File: src/rtl/cmp_arbiter.sv
// cmp_arbiter: shares one registered comparator among NUM_REQ requesters.
// Each grant runs IDLE -> ISSUE -> CAPTURE, so a new grant can start every 3 cycles.
// Build option: define CMP_ARB_ROUND_ROBIN_EN for round-robin arbitration.
// Without it, arbitration is fixed priority (lowest index wins) and no pointer register exists.
`timescale 1ns/1ps
module cmp_arbiter #(
  parameter int WIDTH_A       = 8,
  parameter int WIDTH_B       = 8,
  parameter int WIDTH_CMP_OUT = 16,
  parameter int NUM_REQ       = 4
) (
  input  logic                       CLK,
  input  logic                       RST,
  input  logic [NUM_REQ-1:0]         REQ_VALID,
  input  logic [NUM_REQ*WIDTH_A-1:0] REQ_A,
  input  logic [NUM_REQ*WIDTH_B-1:0] REQ_B,
  input  logic [NUM_REQ*2-1:0]       REQ_FUN,
  output logic [NUM_REQ-1:0]         REQ_READY,
  output logic [NUM_REQ-1:0]         RSP_VALID,
  output logic [WIDTH_CMP_OUT-1:0]   RSP_DATA,
  output logic [2:0]                 GRANT_ID,
  output logic                       BUSY,
  output logic [WIDTH_A-1:0]         CMP_A,
  output logic [WIDTH_B-1:0]         CMP_B,
  output logic [1:0]                 CMP_FUN,
  output logic                       CMP_Enable,
  input  logic [WIDTH_CMP_OUT-1:0]   CMP_OUT
);

  typedef enum logic [1:0] {IDLE, ISSUE, CAPTURE} state_t;

  state_t                   state_q;
  logic [NUM_REQ-1:0]       req_ready_q, rsp_valid_q;
  logic [WIDTH_CMP_OUT-1:0] rsp_data_q;
  logic [2:0]               grant_id_q;
  logic                     busy_q, cmp_en_q;
  logic [WIDTH_A-1:0]       cmp_a_q;
  logic [WIDTH_B-1:0]       cmp_b_q;
  logic [1:0]               cmp_fun_q;

  logic       any_req;
  logic [2:0] grant_d;

  assign any_req = |REQ_VALID;

`ifdef CMP_ARB_ROUND_ROBIN_EN
  // Index of the last granted requester; search begins one past it.
  logic [2:0] rr_q;

  // Round-robin winner: first valid requester starting at rr_q+1, wrapping.
  always_comb begin
    automatic logic found = 1'b0;
    automatic int   idx   = 0;
    grant_d = '0;
    for (int k = 1; k <= NUM_REQ; k++) begin
      idx = (int'(rr_q) + k) % NUM_REQ;
      if (!found && REQ_VALID[idx]) begin
        found   = 1'b1;
        grant_d = 3'(idx);
      end
    end
  end
`else
  // Fixed priority winner: lowest valid index wins (scan high to low, last write wins).
  always_comb begin
    grant_d = '0;
    for (int i = NUM_REQ - 1; i >= 0; i--)
      if (REQ_VALID[i]) grant_d = 3'(i);
  end
`endif

  // Control FSM; every output is a register updated here.
  always_ff @(posedge CLK or negedge RST) begin
    if (!RST) begin
      state_q     <= IDLE;
      req_ready_q <= '0;
      rsp_valid_q <= '0;
      rsp_data_q  <= '0;
      grant_id_q  <= '0;
      busy_q      <= 1'b0;
      cmp_en_q    <= 1'b0;
      cmp_a_q     <= '0;
      cmp_b_q     <= '0;
      cmp_fun_q   <= '0;
`ifdef CMP_ARB_ROUND_ROBIN_EN
      rr_q        <= 3'(NUM_REQ - 1);
`endif
    end else begin
      // Pulses default low so each lasts exactly one cycle.
      req_ready_q <= '0;
      rsp_valid_q <= '0;
      cmp_en_q    <= 1'b0;
      case (state_q)
        IDLE: if (any_req) begin
          state_q     <= ISSUE;
          busy_q      <= 1'b1;
          grant_id_q  <= grant_d;
          cmp_a_q     <= REQ_A[grant_d*WIDTH_A +: WIDTH_A];
          cmp_b_q     <= REQ_B[grant_d*WIDTH_B +: WIDTH_B];
          cmp_fun_q   <= REQ_FUN[grant_d*2 +: 2];
          req_ready_q <= NUM_REQ'(1) << grant_d;
          cmp_en_q    <= 1'b1;
`ifdef CMP_ARB_ROUND_ROBIN_EN
          rr_q        <= grant_d;
`endif
        end
        // Comparator registers its result at the end of this cycle.
        ISSUE: state_q <= CAPTURE;
        CAPTURE: begin
          rsp_data_q  <= CMP_OUT;
          rsp_valid_q <= NUM_REQ'(1) << grant_id_q;
          state_q     <= IDLE;
          busy_q      <= 1'b0;
        end
        default: begin
          state_q <= IDLE;
          busy_q  <= 1'b0;
        end
      endcase
    end
  end

  assign REQ_READY  = req_ready_q;
  assign RSP_VALID  = rsp_valid_q;
  assign RSP_DATA   = rsp_data_q;
  assign GRANT_ID   = grant_id_q;
  assign BUSY       = busy_q;
  assign CMP_A      = cmp_a_q;
  assign CMP_B      = cmp_b_q;
  assign CMP_FUN    = cmp_fun_q;
  assign CMP_Enable = cmp_en_q;

endmodule

File: config.mk
export PLATFORM = asap7
export DESIGN_NAME = cmp_arbiter
export DESIGN_NICKNAME = d
export VERILOG_FILES = /design/src/rtl/cmp_arbiter.sv
export SDC_FILE = /design/constraint.sdc
export NUM_CORES = 1
export LEC_CHECK = 0
export BUFFER_PORTS_ARGS = -buffer_cell BUFx2_ASAP7_75t_R
export CORE_UTILIZATION = 49
export CORNER = BC
export DETAILED_ROUTE_END_ITERATION = 8
export GPL_TIMING_DRIVEN = 1
export PLACE_DENSITY = 0.92
export SYNTH_ARGS = -nofsm -noshare
export SYNTH_HDL_FRONTEND = slang
export SYNTH_SLANG_ARGS = --single-unit
File: constraint.sdc
# times in ps, capacitances in fF
create_clock -name CLK -period 195 [get_ports CLK]
set_clock_uncertainty 15 [all_clocks]
set_input_delay 29.25 -clock CLK [delete_from_list [all_inputs] [get_ports CLK]]
set_output_delay 29.25 -clock CLK [all_outputs]
set_load 5 [all_outputs]
==> results of run 1 <==
[cell type report]
cell class | instances | area (um2) | share of cell area (%)
Sequential cell | 48 | 18.20 | 32.42
Multi-Input combinational cell | 162 | 17.45 | 31.09
Timing Repair Buffer | 178 | 13.34 | 23.77
Inverter | 54 | 2.377 | 4.234
Tie cell | 49 | 2.143 | 3.818
Tap cell | 66 | 1.925 | 3.429
Clock buffer | 7 | 0.6124 | 1.091
Clock inverter | 1 | 0.08748 | 0.1558
[routing by layer]
layer	share of wire [%]	up-vias	GRT usage (%)
M6	0	0	0
M2	29	1878	20.44
M5	5.7	0	3.345
M1	-	1386	-
M7	0	-	0
M3	49	363	22.35
M4	16	79	5.158
[metrics by stage]
stage,total power [uW],cells,setup WS (ps),util (%),area (um2)
5_1_grt,2077,565,10.25,69.86,56.13
2_1_floorplan,1545,339,28.47,-,42.44
6_report,2014,565,17.05,69.86,56.13
3_3_place_gp,1815,535,19.58,66.99,53.83
4_1_cts,2020,564,15.41,69.77,56.06
3_5_place_dp,1835,535,16.00,66.99,53.83
[registers in the layout (all words and copies together) (netlist names)]
name and count:
RSP_DATA 16, CMP_A 8, CMP_B 8, REQ_READY 4
RSP_VALID 4, CMP_FUN 2, GRANT_ID 2, state_q 2
BUSY 1, CMP_Enable 1
[placed cells by master, fill, tap and decap left out]
cell type    instances
BUFx2              167
AND3x1              57
INVx1               53
DFFASRHQNx1         48
TIEHIx1             48
AO221x1             36
AND2x2              20
AO21x1              20
OA22x2              18
BUFx3               15
AND4x1               3
NOR2x1               2
NAND2x1              2
BUFx6f               2
NOR2x2               1
INVx2                1
AO21x2               1
OR3x1                1
OA21x2               1
TIELOx1              1
INVx4                1
BUFx8                1
[power by group]
group	internal, uW	switching (uW)	total (uW)	leakage, uW
sequential	601	57.0	658	0.00554
combinational	489	682	1170	0.0197
clock	68.1	116	184	0.000478
total	1160	855	2010	0.0257
[worst reg2reg max path, delay by kind of cell (launching register included)]
kind	cells	stage delay, ps
flops	1	49
buf+inv	2	52
simple gates	1	21
compound gates	1	24
[logic make-up after synthesis]
kind of cell    Yosys count  synth area share [%]
compound gates           76                 24.33
buf+inv                  80                 11.52
flops                    48                 45.05
other cells               2                0.2166
simple gates             86                 18.88
[what timing repair did]
item | CTS | global route
endpoints found under the setup margin | 0 | 0
hold endpoints to repair | 47 | 1
hold buffers | 21 | 1
gates resized for setup | 0 | 0
[worst max path at each step]
stage                            startpoint                 endpoint  slack (ps)  cells after the start
floorplan            state_q[1]$_DFFE_PN0P_  RSP_DATA[1]$_DFFE_PN0P_          28                      5
global placement               REQ_VALID[2]     CMP_A[6]$_DFFE_PN0P_          20                      6
detailed placement             REQ_VALID[2]   CMP_FUN[0]$_DFFE_PN0P_          16                      6
CTS                 GRANT_ID[1]$_DFFE_PN0P_              GRANT_ID[1]          15                      2
global route        GRANT_ID[1]$_DFFE_PN0P_              GRANT_ID[1]          10                      2
finish              GRANT_ID[1]$_DFFE_PN0P_              GRANT_ID[1]          17                      2
==> flow_summary_export.csv, run 1 <==
group,metric,value,unit
routing,wl_m3,524,um
cells_and_area,nFillCells,425,
cts,clk_latency,41,ps
grt,track_usage,10.50,%
worst_hold_path,worstHoldPathType,"primary input to flop",
cts,cts_setup_buffers,0,
grt,grt_max_degree,31,
critical_path,path_buf_inv,2,
critical_path,slowest_delay,53,ps
critical_path,start_kind,"flop",
cts,clock-sinks,48,
synth,yosys-top-cells-area,"DFFASRHQNx1 (45%), AO221x1 (13%), AND3x1 (12%), OA22x2 (6.5%), INVx1 (5.7%)",
timing,hold_violations,0,
synth,async_reset_ff_share,100.0,%
timing,fin_crit_sh,91.26,%
power_and_ir_drop,vdd_ir_drop_max,9.546,mV
critical_path,rr_endpoint,"RSP_DATA[13]$_DFFE_PN0P_",
synth,synth_most_common_cell,"AND3x1",
timing,tightest_slew,99.70,ps
die,die-area,122.7,um2
critical_path,rr_startpoint,"state_q[0]$_DFFE_PN0P_",
routing,avgRoutedWirePerCell,1.878,um
critical_path,worst_ep_required_time,151,ps
synth,syn_avg_cell_area,0.1383,um2
synth,synth_flop_cell,"DFFASRHQNx1",
critical_path,path_class,"flop to primary output",
timing,setup-tns-final,0,ps
die,boundaryPins,141,
power_and_ir_drop,leakage,0.02575,uW
cts,cts_buffers,5,
synth,synth_common_cells,"AND3x1 (57), INVx1 (53), DFFASRHQNx1 (48)",
cells_and_area,nNetsFinal,592,
flow_run,cap_violations,0,
critical_path,arrival,134,ps
synth,synth_top_cell_area_share,45.05,%
die,die_x,11.08,um
grt,grt_pass1_vias,3665,
routing,routed_wl,1.061,mm
cells_and_area,drive_above_1_share,45.69,%
synth,syn_inst,292,
synth,ys_warn_count,1,
placed_design,dp_hpwl,807.9,um
die,die_h,11.08,um
synth,synth-seq-cells,48,
timing,relSlewSlack,68.84,%
critical_path,cp_top_family,"flip-flops",
routing,m4_length,167,um
die,row_count,33,
grt,grt_pass1_wl,1.671,mm
synth,synthDistinctLibCells,20,
outcome,status,"completed",
die,initial_core_util,50.26,%
die,core_area,80.35,um2
routing,route.detailed.drc,0,
placed_design,port_buffers,139,
grt,grt-ovfl-total,0,
cts,cts_tree,"done",
timing,setup_viol,0,
critical_path,cp_cell_sequence,"INVx1, BUFx2",
cells_and_area,area_delta_synth_final,38.99,%
critical_path,slowest_stage,"DFFASRHQNx1",
cts,clock_path_buffers,2,
power_and_ir_drop,power_density,35880,nW/um2
synth,netlist_area,40.39,um2
cts,clock_tree.root_cell,"BUFx2",
critical_path,critical_path.max_fanout,4,
critical_path,end_kind,"primary output",
placed_design,gp_congestion,0.5370,
timing,whs,1.806,ps
timing,grt_setup_unrepaired,"false",
timing,final_max_slew_viol_count,0,
routing,via_count,3706,
timing,fmax,5620,MHz
cells_and_area,antennaDiodeCount,0,
routing,via_per_inst,6.559,
synth,yosysSeqAreaShare,45.05,%
cts,cts_max_level,2,
critical_path,rr_worst_depth,4,
routing,first_pass_iters,4,
critical_path,rrSetupSlack,20,ps
routing,postRouteAntennaNets,0,
worst_hold_path,min_from,"REQ_B[14]",
routing,wl_m2,308,um
worst_hold_path,hold_end,"CMP_B[6]$_DFFE_PN0P_",
worst_hold_path,min_path_cells,3,
synth,yosys.area.top_type,"DFFASRHQNx1",
routing,drtIter0Drc,149,
timing,finalWorstPathRequiredPeriod,177.9,ps
cts,path_clk_slew,32,ps
(Power assumes the default switching activity.)
==> inputs of run 2 (changes only) <==
--- a/config.mk
+++ b/config.mk
@@ -6,11 +6,12 @@
 export NUM_CORES = 1
 export LEC_CHECK = 0
 export BUFFER_PORTS_ARGS = -buffer_cell BUFx2_ASAP7_75t_R
-export CORE_UTILIZATION = 49
+export CORE_UTILIZATION = 53
 export CORNER = BC
 export DETAILED_ROUTE_END_ITERATION = 8
 export GPL_TIMING_DRIVEN = 1
-export PLACE_DENSITY = 0.92
+export PLACE_DENSITY = 0.95
+export REMOVE_ABC_BUFFERS = 1
 export SYNTH_ARGS = -nofsm -noshare
 export SYNTH_HDL_FRONTEND = slang
 export SYNTH_SLANG_ARGS = --single-unit
==> constraint.sdc (replaced) <==
# times in ps, capacitances in fF
create_clock -name CLK -period 210 [get_ports CLK]
set_clock_uncertainty 15 [all_clocks]
set_input_delay 31.5 -clock CLK [delete_from_list [all_inputs] [get_ports CLK]]
set_output_delay 31.5 -clock CLK [all_outputs]
set_load 5 [all_outputs]
==> run 2 against run 1 <==
  * The flow now finishes with violations (negative hold slack)
  * Sequential power down 7.0%
  * Flip-flop and latch count did not move
  * Final area fell by 1.8%
  * Routed wire length is 0.94% lower
  * Critical path depth stayed put
  * Final cell count fell by 2.1%
  * Count of clock-buffer cells in the layout shrank 2
  * Non-clock buffer count is 9 lower
  * Critical endpoint is now GRANT_ID[0]
  * Hold slack got worse by 9.0 ps
  * Core utilization up 3.5 points
  * Critical path type unchanged
  * Sequential share of layout area up 0.61 points
==> flow_summary_export.csv, run 2 (synthesis gave the netlist of run 1 again) <==
group,metric,value,unit
outcome,status,"complete, but fails checks",
outcome,violations,"negative hold slack",
critical_path,cp_top_family,"flip-flops",
critical_path,rrSetupSlack,36,ps
die,row_count,32,
grt,grt_pass1_vias,3514,
power_and_ir_drop,p_sw,800.5,uW
critical_path,critical_path.max_fanout,4,
timing,grt_setup_unrepaired,"false",
routing,m4_length,211,um
die,die_x,10.73,um
critical_path,cp-startpoint,"GRANT_ID[0]$_DFFE_PN0P_",
placed_design,port_buffers,139,
cts,cts_buffers,5,
cells_and_area,drive_above_1_share,44.58,%
cts,path_clk_slew,31,ps
worst_hold_path,worstHoldPathType,"primary input to asynchronous set/reset pin",
power_and_ir_drop,power_frac_seq,33.1,%
cells_and_area,utilization,73.35,%
placed_design,gp_congestion,0.5361,
cts,clock-sinks,48,
timing,finalWorstPathRequiredPeriod,179.4,ps
die,boundaryPins,141,
die,initial_core_util,53.77,%
routing,via_count,3760,
timing,fin_crit_sh,85.43,%
routing,drtIter0Drc,189,
grt,grt_pass1_wl,1.693,mm
critical_path,arrival,133,ps
timing,final_max_slew_viol_count,0,
grt,track_usage,11.51,%
power_and_ir_drop,leakage,0.02502,uW
die,core_area,75.12,um2
power_and_ir_drop,power_density,33540,nW/um2
cells_and_area,largest_reg_flops,16,
power_and_ir_drop,p_clk_share,7.9,%
power_and_ir_drop,intPower,1048,uW
routing,postRouteAntennaNets,0,
cells_and_area,layout_common_cells,"BUFx2 (162), AND3x1 (57), INVx1 (53), DFFASRHQNx1 (48), TIEHIx1 (48)",
routing,via_per_inst,6.799,
critical_path,rr_startpoint,"state_q[1]$_DFFE_PN0P_",
die,die_h,10.73,um
cells_and_area,nNetsFinal,583,
timing,setup_viol,0,
cts,clock_path_buffers,2,
flow_run,cap_violations,0,
critical_path,crit_cells,2,
power_and_ir_drop,power.total,1848,uW
cells_and_area,area_delta_synth_final,36.42,%
timing,hold_violations,8,
timing,tightest_slew,172.9,ps
cts,clk_latency,40,ps
timing,fmax,5574,MHz
routing,routed_wl,1.051,mm
critical_path,path_class,"flop to primary output",
critical_path,endpoint,"GRANT_ID[0]",
cts,clock_tree.root_cell,"BUFx2",
grt,grt_max_degree,49,
cts,cts_tree,"done",
cells_and_area,antennaDiodeCount,0,
routing,wl_m3,496,um
critical_path,end_kind,"primary output",
placed_design,dp_hpwl,779.4,um
routing,avgRoutedWirePerCell,1.901,um
cts,cts_max_level,2,
critical_path,slowest_stage,"DFFASRHQNx1",
routing,route.detailed.drc,0,
critical_path,start_kind,"flop",
power_and_ir_drop,vdd_ir_drop_max,9.362,mV
critical_path,cp_cell_sequence,"INVx1, BUFx2",
critical_path,slowest_delay,53,ps
critical_path,worst_ep_required_time,164,ps
critical_path,path_buf_inv,2,
routing,wl_m2,296,um
cells_and_area,final_common_cell,"BUFx2",
timing,relSlewSlack,45.96,%
grt,grt-ovfl-total,0,
die,die-area,115.1,um2
routing,first_pass_iters,4,
critical_path,rr_worst_depth,5,
power_and_ir_drop,pwr-share-comb,59.0,%
cts,cts_setup_buffers,0,
power_and_ir_drop,switching_share,43.31,%
timing,whs,-7.154,ps
critical_path,rr_endpoint,"CMP_A[3]$_DFFE_PN0P_",
## run 2: cell types whose count changed in the layout (fill, tap and decap cells not counted), sizes merged
cell	change
BUF	-11
INV	+1
## run 2: final cells by class
type / instances / area (um2)
Timing Repair Buffer: 169 / 12.55
Clock inverter: 2 / 0.1458
Clock buffer: 5 / 0.3645
Fill cell: 353 / 20.02
Multi-Input combinational cell: 162 / 17.45
Inverter: 54 / 2.377
Tie cell: 49 / 2.143
Sequential cell: 48 / 18.20
Tap cell: 64 / 1.866
## run 2: per-stage QoR
step | setup WS [ps] | cells | hold slack, ps | instance area (um2) | setup TNS [ps]
after global routing | 25.88 | 553 | 1.822 | 55.10 | 0
after global placement | 33.43 | 528 | 30.04 | 53.28 | 0
after CTS | 29.92 | 553 | 2.183 | 55.10 | 0
final | 30.61 | 553 | -7.154 | 55.10 | 0
after floorplan | -26.98 | 313 | -0.4035 | 40.17 | -508.5
after detailed placement | 30.17 | 528 | 30.36 | 53.28 | 0
## run 2: what timing repair did
action / in CTS / in global routing
endpoints found under the hold margin: 17 / 0
resized for setup: 0 / 0
hold buffers: 18 / 0
## run 2: how the worst min path moves through the flow
stage / cells past startpoint / startpoint / slack [ps] / end
2_1_floorplan: 0 / RST / -0.4 / BUSY$_DFFE_PN0P_
3_3_place_gp: 1 / GRANT_ID[1]$_DFFE_PN0P_ / 30 / RSP_VALID[1]$_DFF_PN0_
3_5_place_dp: 1 / GRANT_ID[1]$_DFFE_PN0P_ / 30 / RSP_VALID[1]$_DFF_PN0_
4_1_cts: 3 / REQ_VALID[1] / 2 / REQ_READY[3]$_DFF_PN0_
5_1_grt: 3 / REQ_VALID[1] / 2 / REQ_READY[3]$_DFF_PN0_
6_report: 1 / RST / -7 / RSP_VALID[3]$_DFF_PN0_
## run 2: metal layers
layer | share of wire (%) | vias to the layer above | global-route usage [%]
M1 | - | 1367 | -
M2 | 28 | 1901 | 23.59
M3 | 47 | 428 | 22.80
M4 | 20 | 64 | 7.030
M5 | 4.4 | 0 | 3.466
M6 | 0 | 0 | 0
M7 | 0 | - | 0
## run 2: worst reg2reg max path: stages (launching register included)
cell and delay, ps:
DFFASRHQNx1 50, NAND2x1 9, AO21x2 20, INVx1 15
BUFx3 27, OA22x2 27
## run 2: power groups by stage
stage          clock [uW]  sequential [uW]  combinational (uW)
2_1_floorplan           0              643                 732
3_3_place_gp            0              621                1060
3_5_place_dp            0              624                1080
4_1_cts               149              612                1090
5_1_grt               158              618                1130
6_report              146              612                1090
==> inputs of run 3 (changes only) <==
==> config.mk (replaced) <==
export PLATFORM = asap7
export DESIGN_NAME = cmp_arbiter
export DESIGN_NICKNAME = d
export VERILOG_FILES = /design/src/rtl/cmp_arbiter.sv
export SDC_FILE = /design/constraint.sdc
export NUM_CORES = 1
export LEC_CHECK = 0
export CORE_UTILIZATION = 55
export CORNER = BC
export DETAILED_ROUTE_END_ITERATION = 8
export DONT_BUFFER_PORTS = 1
export GPL_TIMING_DRIVEN = 1
export PLACE_DENSITY = 0.83
export REMOVE_ABC_BUFFERS = 1
export SYNTH_ARGS = -nofsm -noshare
export SYNTH_HDL_FRONTEND = slang
export SYNTH_SLANG_ARGS = --single-unit
==> run 3 against run 2 <==
  * The flow now finishes without violations
  * Clock power grew 18%
  * Worst setup slack lost 19 ps
  * Global-route usage shrank 0.30 points
  * Routed wire length shrank 1.4%
  * Final cell count shrank 13%
  * Die area shrank 3.0%
  * Fmax shrank 9.8%
  * Power shrank 2.0%
  * Flip-flop and latch count is the same
  * Critical path depth grew 4
  * Sequential power grew 0.7%
==> flow_summary_export.csv, run 3 (synthesis gave the netlist of run 1 again) <==
group,metric,value,unit
die,die_h,10.57,um
cells_and_area,postLayoutCellArea,49.91,um2
critical_path,critical_path.max_fanout,21,
timing,tightest_slew,152.2,ps
timing,grt_setup_unrepaired,"false",
cells_and_area,final_common_cell,"BUFx2",
die,boundaryPins,141,
power_and_ir_drop,leakage,0.02215,uW
power_and_ir_drop,p_clk_share,9.6,%
die,initial_core_util,56.55,%
routing,wl_m2,284,um
critical_path,path_class,"flop to flop",
power_and_ir_drop,p_sw,785.2,uW
cts,path_clk_slew,32,ps
placed_design,port_buffers,0,
cts,clock-sinks,48,
routing,routed_wl,1.036,mm
cts,clk_latency,42,ps
cells_and_area,final_cells,480,
critical_path,cp_cell_sequence,"NAND2x1, AO21x2, BUFx3, AO221x1, OA22x2, BUFx2",
timing,setup-tns-final,0,ps
timing,fin_crit_sh,94.69,%
worst_hold_path,min_from,"CMP_OUT[7]",
power_and_ir_drop,intPower,1026,uW
power_and_ir_drop,power_frac_seq,34.0,%
routing,via_count,3459,
timing,setup_viol,0,
critical_path,end_kind,"flop",
placed_design,placed_cell_area,42.85,um2
timing,hold_violations,0,
cells_and_area,nNetsFinal,511,
critical_path,rr_startpoint,"state_q[1]$_DFFE_PN0P_",
power_and_ir_drop,switching_share,43.34,%
routing,route.detailed.drc,0,
placed_design,dp_cells,385,
flow_run,cap_violations,0,
routing,wl_m3,481,um
critical_path,slowest_stage,"DFFASRHQNx1",
placed_design,gp_congestion,0.5585,
grt,grt_pass1_vias,3391,
worst_hold_path,worstHoldPathType,"primary input to flop",
placed_design,dp_hpwl,668.8,um
routing,via_per_inst,7.206,
cells_and_area,largest_reg_flops,16,
die,core_area,71.41,um2
cells_and_area,antennaDiodeCount,0,
cells_and_area,utilization,69.89,%
cells_and_area,layout_common_cells,"BUFx2 (92), AND3x1 (57), INVx1 (53), DFFASRHQNx1 (48), TIEHIx1 (48)",
critical_path,rrSetupSlack,11,ps
outcome,status,"completed",
cts,cts_tree,"done",
routing,first_pass_iters,7,
critical_path,arrival,214,ps
timing,finalWorstPathRequiredPeriod,198.8,ps
timing,relSlewSlack,52.42,%
cells_and_area,area_delta_synth_final,23.57,%
grt,track_usage,11.22,%
cts,clock_tree.root_cell,"BUFx2",
timing,fmax,5029,MHz
power_and_ir_drop,pwr-share-comb,56.4,%
cts,clock_path_buffers,2,
die,die_x,10.57,um
grt,grt-ovfl-total,0,
power_and_ir_drop,vdd_ir_drop_max,8.472,mV
cells_and_area,drive_above_1_share,35.17,%
critical_path,worst_ep_required_time,225,ps
timing,final_max_slew_viol_count,0,
routing,m4_length,173,um
cts,cts_setup_buffers,0,
die,die-area,111.7,um2
critical_path,start_kind,"flop",
cts,cts_resized,0,
routing,avgRoutedWirePerCell,2.158,um
power_and_ir_drop,power_density,36300,nW/um2
power_and_ir_drop,power.total,1812,uW
die,row_count,31,
critical_path,cp-startpoint,"state_q[1]$_DFFE_PN0P_",
cts,cts_buffers,5,
grt,grt_max_degree,49,
routing,postRouteAntennaNets,0,
cts,cts_max_level,2,
critical_path,slowest_delay,60,ps
routing,drtIter0Drc,89,
grt,grt_pass1_wl,1.574,mm
run 3: cell count changes in the layout (fill, tap and decap cells not counted):
| cell | change |
|---|---|
| BUFx2 | -70 |
| BUFx3 | -1 |
| BUFx6f | -1 |
| BUFx8 | +1 |
| INVx3 | -2 |
| INVx4 | +2 |
run 3: final cells by class:
| cell class | count | area, um2 |
|---|---|---|
| Fill cell | 378 | 21.51 |
| Sequential cell | 48 | 18.20 |
| Multi-Input combinational cell | 162 | 17.45 |
| Timing Repair Buffer | 97 | 7.217 |
| Inverter | 54 | 2.377 |
| Tie cell | 49 | 2.143 |
| Tap cell | 62 | 1.808 |
| Clock buffer | 6 | 0.5395 |
| Clock inverter | 2 | 0.1750 |
run 3: through the flow:
step	worst slack [ps]	hold WS (ps)
global route	5.844	1.257
finish	11.16	4.261
CTS	14.32	2.355
global placement	36.41	0.4910
floorplan	-26.98	-0.4035
detailed placement	32.98	0.3415
run 3: critical path: cells and delay by family (launching register included):
| family | cells | cell delay [ps] |
|---|---|---|
| AOI/OAI and AO/OA | 3 | 54 |
| buffers and inverters | 2 | 37 |
| and+or+nand+nor | 1 | 16 |
| DFF | 1 | 60 |
run 3: power groups by stage:
| stage | sequential [uW] | clock, uW | combinational (uW) |
|---|---|---|---|
| floorplan | 643 | 0 | 732 |
| global placement | 624 | 0 | 847 |
| detailed placement | 626 | 0 | 854 |
| CTS | 615 | 177 | 1010 |
| global route | 624 | 185 | 1060 |
| finish | 616 | 173 | 1020 |
run 3: layer usage:
| metal | part of all wire, % | vias up | global-route usage [%] |
|---|---|---|---|
| M2 | 27 | 1712 | 21.21 |
| M3 | 46 | 405 | 22.82 |
| M4 | 17 | 114 | 5.440 |
| M5 | 9.3 | 2 | 5.623 |
| M1 | - | 1224 | - |
| M6 | 0 | 2 | 0 |
| M7 | 0 | - | 0 |
run 3: worst paths after layout:
| check | end | cells after the start |
|---|---|---|
| max in group asynchronous | CMP_A[4]$_DFFE_PN0P_ | 2 |
| hold / removal | RSP_DATA[7]$_DFFE_PN0P_ | 4 |
| setup reg to reg | CMP_FUN[1]$_DFFE_PN0P_ | 6 |
| hold reg to reg | RSP_VALID[1]$_DFF_PN0_ | 1 |
| setup / recovery | CMP_FUN[1]$_DFFE_PN0P_ | 6 |
| min in group asynchronous | RSP_DATA[6]$_DFFE_PN0P_ | 2 |
run 3: what timing repair did:
action	4_1_cts	5_1_grt
endpoints found under the hold margin	86	1
setup endpoints to repair	0	0
hold buffers	86	1
